$ cat src/rtl/rv32_mem_pkg.sv
// Shared definitions for the RV32 memory stage: access widths, FSM states and
// the request context captured when a bus access is issued.
package rv32_mem_pkg;

  localparam logic [1:0] RV32_MEM_WIDTH_BYTE = 2'd0;
  localparam logic [1:0] RV32_MEM_WIDTH_HALF = 2'd1;
  localparam logic [1:0] RV32_MEM_WIDTH_WORD = 2'd2;

  typedef enum logic [1:0] {
    IDLE,
    REQ,
    DONE
  } mem_state_e;

  typedef struct packed {
    logic        read;
    logic [1:0]  width;
    logic        zero_ext;
    logic [4:0]  rd;
    logic        rd_write;
    logic [31:0] result;
  } mem_req_t;

endpackage

$ cat src/rtl/rv32_mem_align.sv
// Combinational lane logic: misalignment detection, store strobes/replication
// and load lane selection with sign or zero extension.
module rv32_mem_align
  import rv32_mem_pkg::*;
(
  input  logic [1:0]  width_i,
  input  logic        zero_ext_i,
  input  logic [1:0]  off_i,
  input  logic [31:0] store_data_i,
  input  logic [31:0] load_data_i,
  output logic        misalign_o,
  output logic [3:0]  mask_o,
  output logic [31:0] store_value_o,
  output logic [31:0] load_value_o
);

  logic [7:0]  byte_lane;
  logic [15:0] half_lane;

  assign byte_lane = load_data_i[{off_i, 3'b000} +: 8];
  assign half_lane = load_data_i[{off_i[1], 4'b0000} +: 16];

  // Width 3 falls into the default arm and behaves as a word access.
  always_comb begin
    misalign_o    = 1'b0;
    mask_o        = 4'b1111;
    store_value_o = store_data_i;
    load_value_o  = load_data_i;
    case (width_i)
      RV32_MEM_WIDTH_BYTE: begin
        mask_o        = 4'b0001 << off_i;
        store_value_o = {4{store_data_i[7:0]}};
        load_value_o  = zero_ext_i ? {24'b0, byte_lane} : {{24{byte_lane[7]}}, byte_lane};
      end
      RV32_MEM_WIDTH_HALF: begin
        misalign_o    = off_i[0];
        mask_o        = 4'b0011 << off_i;
        store_value_o = {2{store_data_i[15:0]}};
        load_value_o  = zero_ext_i ? {16'b0, half_lane} : {{16{half_lane[15]}}, half_lane};
      end
      default: misalign_o = |off_i;
    endcase
  end

endmodule

$ cat src/rtl/rv32_mem_access.sv
// RV32 memory stage: issues one load/store at a time on a request/ready bus,
// stalls upstream until it completes and registers the writeback result.
module rv32_mem_access
  import rv32_mem_pkg::*;
(
  input  logic        clk,
  input  logic        reset,
  input  logic        stall_in,
  input  logic        flush_in,
  input  logic        mem_read_in,
  input  logic        mem_write_in,
  input  logic [1:0]  mem_width_in,
  input  logic        mem_zero_extend_in,
  input  logic        mem_fence_in,
  input  logic [4:0]  rd_in,
  input  logic        rd_write_in,
  input  logic [31:0] result_in,
  input  logic [31:0] rs2_value_in,
  output logic [31:0] data_address_out,
  output logic        data_read_out,
  output logic        data_write_out,
  output logic [3:0]  data_write_mask_out,
  output logic [31:0] data_write_value_out,
  input  logic [31:0] data_read_value_in,
  input  logic        data_ready_in,
  output logic        stall_out,
  output logic        misaligned_out,
  output logic [4:0]  rd_out,
  output logic        rd_write_out,
  output logic [31:0] rd_value_out
);

  mem_state_e  state_q, state_d;
  mem_req_t    req_q, req_d;
  logic        squash_q, squash_d;
  logic [31:0] hold_q, hold_d;
  logic [31:0] addr_q, addr_d;
  logic        rd_req_q, rd_req_d, wr_req_q, wr_req_d;
  logic [3:0]  mask_q, mask_d;
  logic [31:0] wval_q, wval_d;
  logic [4:0]  rd_q, rd_d;
  logic        rd_write_q, rd_write_d, misaligned_q, misaligned_d;
  logic [31:0] rd_value_q, rd_value_d;

  logic        access, misalign, misalign_access, idle;
  logic [1:0]  al_width, al_off;
  logic        al_zext;
  logic [3:0]  al_mask;
  logic [31:0] al_store, al_load, req_value;

  assign idle            = (state_q == IDLE);
  assign access          = (mem_read_in | mem_write_in) & ~mem_fence_in & ~flush_in;
  assign misalign_access = access & misalign;

  // Lane logic sees the live instruction while idle and the captured request afterwards.
  assign al_width  = idle ? mem_width_in       : req_q.width;
  assign al_zext   = idle ? mem_zero_extend_in : req_q.zero_ext;
  assign al_off    = idle ? result_in[1:0]     : req_q.result[1:0];
  assign req_value = req_q.read ? al_load : req_q.result;

  rv32_mem_align u_align (
    .width_i       (al_width),
    .zero_ext_i    (al_zext),
    .off_i         (al_off),
    .store_data_i  (rs2_value_in),
    .load_data_i   (data_read_value_in),
    .misalign_o    (misalign),
    .mask_o        (al_mask),
    .store_value_o (al_store),
    .load_value_o  (al_load)
  );

  // NOTE: every variable gets a default before the case so no latch is inferred.
  always_comb begin
    state_d      = state_q;
    req_d        = req_q;
    squash_d     = squash_q;
    hold_d       = hold_q;
    addr_d       = addr_q;
    rd_req_d     = rd_req_q;
    wr_req_d     = wr_req_q;
    mask_d       = mask_q;
    wval_d       = wval_q;
    rd_d         = rd_q;
    rd_write_d   = rd_write_q;
    rd_value_d   = rd_value_q;
    misaligned_d = 1'b0;
    stall_out    = 1'b0;
    case (state_q)
      IDLE: begin
        stall_out = access & ~misalign;
        if (!stall_in) begin
          if (access && !misalign) begin
            state_d        = REQ;
            squash_d       = 1'b0;
            req_d.read     = mem_read_in;
            req_d.width    = mem_width_in;
            req_d.zero_ext = mem_zero_extend_in;
            req_d.rd       = rd_in;
            req_d.rd_write = rd_write_in;
            req_d.result   = result_in;
            addr_d         = {result_in[31:2], 2'b00};
            rd_req_d       = mem_read_in;
            wr_req_d       = mem_write_in;
            mask_d         = al_mask;
            wval_d         = al_store;
          end else begin
            rd_d         = rd_in;
            rd_write_d   = rd_write_in & ~flush_in & ~misalign_access;
            rd_value_d   = result_in;
            misaligned_d = misalign_access;
          end
        end
      end
      REQ: begin
        stall_out = ~data_ready_in | stall_in;
        squash_d  = squash_q | flush_in;
        if (data_ready_in) begin
          rd_req_d = 1'b0;
          wr_req_d = 1'b0;
          addr_d   = '0;
          mask_d   = '0;
          wval_d   = '0;
          if (stall_in) begin
            state_d = DONE;
            hold_d  = req_value;
          end else begin
            state_d    = IDLE;
            squash_d   = 1'b0;
            rd_d       = req_q.rd;
            rd_write_d = req_q.rd_write & ~(squash_q | flush_in);
            rd_value_d = req_value;
          end
        end
      end
      DONE: begin
        stall_out = stall_in;
        squash_d  = squash_q | flush_in;
        if (!stall_in) begin
          state_d    = IDLE;
          squash_d   = 1'b0;
          rd_d       = req_q.rd;
          rd_write_d = req_q.rd_write & ~(squash_q | flush_in);
          rd_value_d = hold_q;
        end
      end
      default: state_d = IDLE;
    endcase
  end

  // NOTE: state registers use non-blocking assignments so all flops update together.
  always_ff @(posedge clk or posedge reset) begin
    if (reset) begin
      state_q      <= IDLE;
      req_q        <= '0;
      squash_q     <= 1'b0;
      hold_q       <= '0;
      addr_q       <= '0;
      rd_req_q     <= 1'b0;
      wr_req_q     <= 1'b0;
      mask_q       <= '0;
      wval_q       <= '0;
      rd_q         <= '0;
      rd_write_q   <= 1'b0;
      rd_value_q   <= '0;
      misaligned_q <= 1'b0;
    end else begin
      state_q      <= state_d;
      req_q        <= req_d;
      squash_q     <= squash_d;
      hold_q       <= hold_d;
      addr_q       <= addr_d;
      rd_req_q     <= rd_req_d;
      wr_req_q     <= wr_req_d;
      mask_q       <= mask_d;
      wval_q       <= wval_d;
      rd_q         <= rd_d;
      rd_write_q   <= rd_write_d;
      rd_value_q   <= rd_value_d;
      misaligned_q <= misaligned_d;
    end
  end

  assign data_address_out     = addr_q;
  assign data_read_out        = rd_req_q;
  assign data_write_out       = wr_req_q;
  assign data_write_mask_out  = mask_q;
  assign data_write_value_out = wval_q;
  assign misaligned_out       = misaligned_q;
  assign rd_out               = rd_q;
  assign rd_write_out         = rd_write_q;
  assign rd_value_out         = rd_value_q;

endmodule

$ cat config.mk
export PLATFORM = asap7
export DESIGN_NAME = rv32_mem_access
export DESIGN_NICKNAME = d
export VERILOG_FILES = /design/src/rtl/rv32_mem_pkg.sv /design/src/rtl/rv32_mem_align.sv /design/src/rtl/rv32_mem_access.sv
export SDC_FILE = /design/constraint.sdc
export NUM_CORES = 1
export LEC_CHECK = 0
export ABC_AREA = 1
export BUFFER_PORTS_ARGS = -buffer_cell BUFx2_ASAP7_75t_R
export CORE_ASPECT_RATIO = 1.25
export CORE_UTILIZATION = 50
export CORNER = BC
export DETAILED_ROUTE_END_ITERATION = 8
export PLACE_DENSITY = 0.71
export SYNTH_ARGS = -nofsm -noshare
export SYNTH_HDL_FRONTEND = slang
export SYNTH_SLANG_ARGS = --single-unit
$ cat constraint.sdc
# times in ps, capacitances in fF
create_clock -name clk -period 635 [get_ports clk]
set_clock_uncertainty 15 [all_clocks]
set_input_delay 95.25 -clock clk [delete_from_list [all_inputs] [get_ports clk]]
set_output_delay 95.25 -clock clk [all_outputs]
set_load 2 [all_outputs]
==> impl_results.rst <==
.. list-table::
   :header-rows: 1

   * - Metric
     - Value
   * - Max-slew violation total from the final report
     - 0
   * - RSZ-0062 raised after global routing
     - false
   * - Post-detailed-route wirelength per cell
     - 2.213 um
   * - Wire length of the first global-routing pass
     - 5832 um
   * - TritonCTS clock tree
     - done
   * - Maximum clock rate
     - 2173 MHz
   * - Post-layout min period
     - 460.1 ps
   * - Clock Tree Root
     - BUFx4_ASAP7_75t_R
   * - Switching Power
     - 1006 uW
   * - Internal Pwr Total
     - 1441 uW
   * - Start-to-end type of the worst setup path
     - register to output pin
   * - Flip-flop and latch count after synthesis
     - 184
   * - Layout filler cell count
     - 1,806
   * - H-tree depth
     - 4
   * - Area delta synth->final
     - 18.34%
   * - Final hold slack
     - 24.24 ps
   * - Maximum clock insertion buffer count
     - 2
   * - Commonest non-fill, non-tap cell in the layout
     - BUFx2_ASAP7_75t_R
   * - Cts hold-fix bufs
     - 0
   * - Max VDD drop
     - 3634 uV
   * - Combinational fraction of design power
     - 51.6%
   * - Number of distinct library cell variants in the gate-level netlist after synthesis
     - 25
   * - Switching part of the total
     - 41.12%
   * - Class of the most critical hold timing path
     - input pin to asynchronous set/reset pin
   * - Number of DRC violations after detailed-routing iteration 0
     - 242
   * - Hold violation total from the final report
     - 0
   * - Overflow left after global routing
     - 0
   * - Reg power frac
     - 34.1%
   * - Starting density of the core
     - 50.84%
   * - Post-detailed-routing wire length
     - 3808 um
   * - Number of nets in the final layout
     - 1,678
   * - Critical path peak fanout
     - 31
   * - Post-CTS setup buffer count
     - 0
   * - Row count
     - 72
   * - YS warnings
     - 1
   * - Share of cells above drive strength 1
     - 24.16%
   * - Insertion delay to the later sink of the worst-skew pair
     - 65 ps
   * - Via count of the first global-routing pass
     - 10,600
   * - Syn_area_per_cell
     - 0.1291 um^2
   * - CP arrival
     - 350 ps
   * - Synth Cell Area
     - 155.3 um^2
   * - RD Place Congestion
     - 0.5593
   * - Share of the core filled with cells in the final layout
     - 60.17%
   * - Worst-case setup margin in the final layout
     - 174.9 ps
   * - Gate count of the mapped netlist
     - 1,203
   * - Clock transition at the registers of the reported paths
     - 13 ps
   * - Total power density per cell area
     - 13,310 mW/mm^2
   * - Final worst path period share
     - 72.46%
   * - Overall Power
     - 2447 uW
   * - Transition time of the tightest slew-check pin
     - 263.0 ps
   * - Overall fraction of global-route tracks in use
     - 11.96%
   * - Area enclosed by the die boundary
     - 385.5 um^2
   * - Core ar.
     - 305.5 um^2
   * - DR vias
     - 11,520
   * - TritonCTS Sinks
     - 184
   * - Pin count of the biggest net entering global routing
     - 101
   * - Post-detailed-placement half-perimeter wirelength
     - 2699 um
   * - Setup crit start kind
     - register
   * - Data required, critical path
     - 525 ps
   * - Final antenna diode count
     - 0
   * - CTS buffer count
     - 17
   * - Die Span X
     - 17.76 um
   * - First-pass iteration count of the detailed router
     - 4
   * - Status
     - finished clean
   * - Clock network power share
     - 14.3%
   * - Sequential cell area fraction in the yosys report
     - 44.91%
   * - Sum of negative setup slack
     - 0 ps
   * - Finish-stage setup viols
     - 0
   * - Maxcap violations
     - 0
   * - Antenna Violating Nets Remaining
     - 0
   * - Count of pins on the block boundary
     - 223
   * - Resized cells post-CTS
     - 0
   * - DRC
     - 0
   * - CP endpoint kind
     - output pin
   * - Reported leakage power
     - 0.08587 uW
   * - Commonest cells after routing, fill and taps aside
     - BUFx2_ASAP7_75t_R (222), INVx1_ASAP7_75t_R (218), DFFASRHQNx1_ASAP7_75t_R (184), TIEHIx1_ASAP7_75t_R (184), AO21x1_ASAP7_75t_R (170)
   * - Routed vias/inst
     - 6.695
   * - Worst slack, placed
     - 201.4 ps
   * - Vertical die dimension
     - 21.70 um
   * - IO buf count
     - 220
   * - Rel. slew slack
     - 17.81%
cells by family after synthesis:
group	after synthesis	share of synthesized area (%)
other	2	0.05633
AOI/OAI and AO/OA	366	24.42
buffers and inverters	294	9.942
DFF	184	44.91
and+or+nand+nor	357	20.67
registers in the layout, indices dropped and copies added, names as in the netlist:
register and count:
rd_value_out 32, rd_out 5, rd_write_out 1, data_read_out 1, req_q 42, data_write_value_out 32, data_address_out 30, data_write_mask_out 4
state_q 2, hold_q 32, misaligned_out 1, squash_q 1, data_write_out 1
power by group through the flow:
stage | logic (uW) | registers [uW] | clock network (uW)
5_1_grt | 1330 | 846 | 365
3_5_place_dp | 1260 | 843 | 0
6_report | 1260 | 834 | 350
2_1_floorplan | 1040 | 828 | 0
4_1_cts | 1270 | 834 | 352
3_3_place_gp | 1250 | 842 | 0
critical path: stages, from the launching register on:
cell and delay (ps):
DFFASRHQNx1_ASAP7_75t_R 88, NAND2x2_ASAP7_75t_R 55, NOR2x2_ASAP7_75t_R 13, AOI21x1_ASAP7_75t_R 16
BUFx3_ASAP7_75t_R 38, OA21x2_ASAP7_75t_R 24, OAI21x1_ASAP7_75t_R 15, OAI21x1_ASAP7_75t_R 12
BUFx2_ASAP7_75t_R 18
synthesized netlist by cell type:
library cell,n,area [um^2]
AND3x1_ASAP7_75t_R,54,4.724
BUFx3_ASAP7_75t_R,2,0.1750
NAND3x1_ASAP7_75t_R,5,0.8019
BUFx4f_ASAP7_75t_R,1,0.1166
TIELOx1_ASAP7_75t_R,1,0.04374
NAND2x2_ASAP7_75t_R,7,1.021
INVx2_ASAP7_75t_R,3,0.1750
TIEHIx1_ASAP7_75t_R,1,0.04374
NAND2x1_ASAP7_75t_R,119,10.41
INVx3_ASAP7_75t_R,1,0.07290
AO21x1_ASAP7_75t_R,170,14.87
INVx1_ASAP7_75t_R,219,9.579
OAI21x1_ASAP7_75t_R,22,2.566
OR2x2_ASAP7_75t_R,1,0.08748
OA21x2_ASAP7_75t_R,34,3.470
BUFx6f_ASAP7_75t_R,5,0.7290
DFFASRHQNx1_ASAP7_75t_R,184,69.75
AOI21x1_ASAP7_75t_R,94,10.96
OAI22x1_ASAP7_75t_R,1,0.1458
BUFx2_ASAP7_75t_R,63,4.593
NOR2x1_ASAP7_75t_R,96,8.398
AND2x2_ASAP7_75t_R,71,6.211
OR4x1_ASAP7_75t_R,3,0.3062
AO22x1_ASAP7_75t_R,45,5.905
NOR2x2_ASAP7_75t_R,1,0.1458
per-stage QoR:
step | std cells | cell area, um^2
after floorplan | 1387 | 163.4
after global placement | 1690 | 179.0
after detailed placement | 1690 | 179.0
after CTS | 1721 | 183.8
after global routing | 1721 | 183.8
final | 1721 | 183.8
layout make-up:
type                            instances  area, um^2  area share [%]
Timing Repair Buffer                  230       17.03           9.265
Sequential cell                       184       69.75           37.95
Tie cell                              186       8.136           4.426
Inverter                              223       9.856           5.363
Multi-Input combinational cell        723       70.04           38.11
Tap cell                              144       4.199           2.285
Clock inverter                         10      0.8602          0.4680
Clock buffer                           21       3.922           2.134
final timing paths:
check	cells after the start	end	slack, ps	start
min in group clk	2	req_q[39]	31	mem_width_in[0]
hold reg to reg	2	data_address_out[9]	31	data_address_out[9]
hold / removal	2	data_address_out[27]	24	reset
setup reg to reg	10	data_write_value_out[25]	189	state_q[1]
max in group asynchronous	3	rd_value_out[10]	456	reset
setup / recovery	8	stall_out	175	state_q[1]
layer usage:
metal  global-route usage [%]  wire length [um]  up-vias
M7                          0                 0        -
M6                          0                 0        0
M5                      4.081               156        0
M4                      3.976               423      128
M3                      23.85              1884      742
M2                      26.92              1344     6314
M1                          -                 -     4338
(Power assumes the default switching activity.)
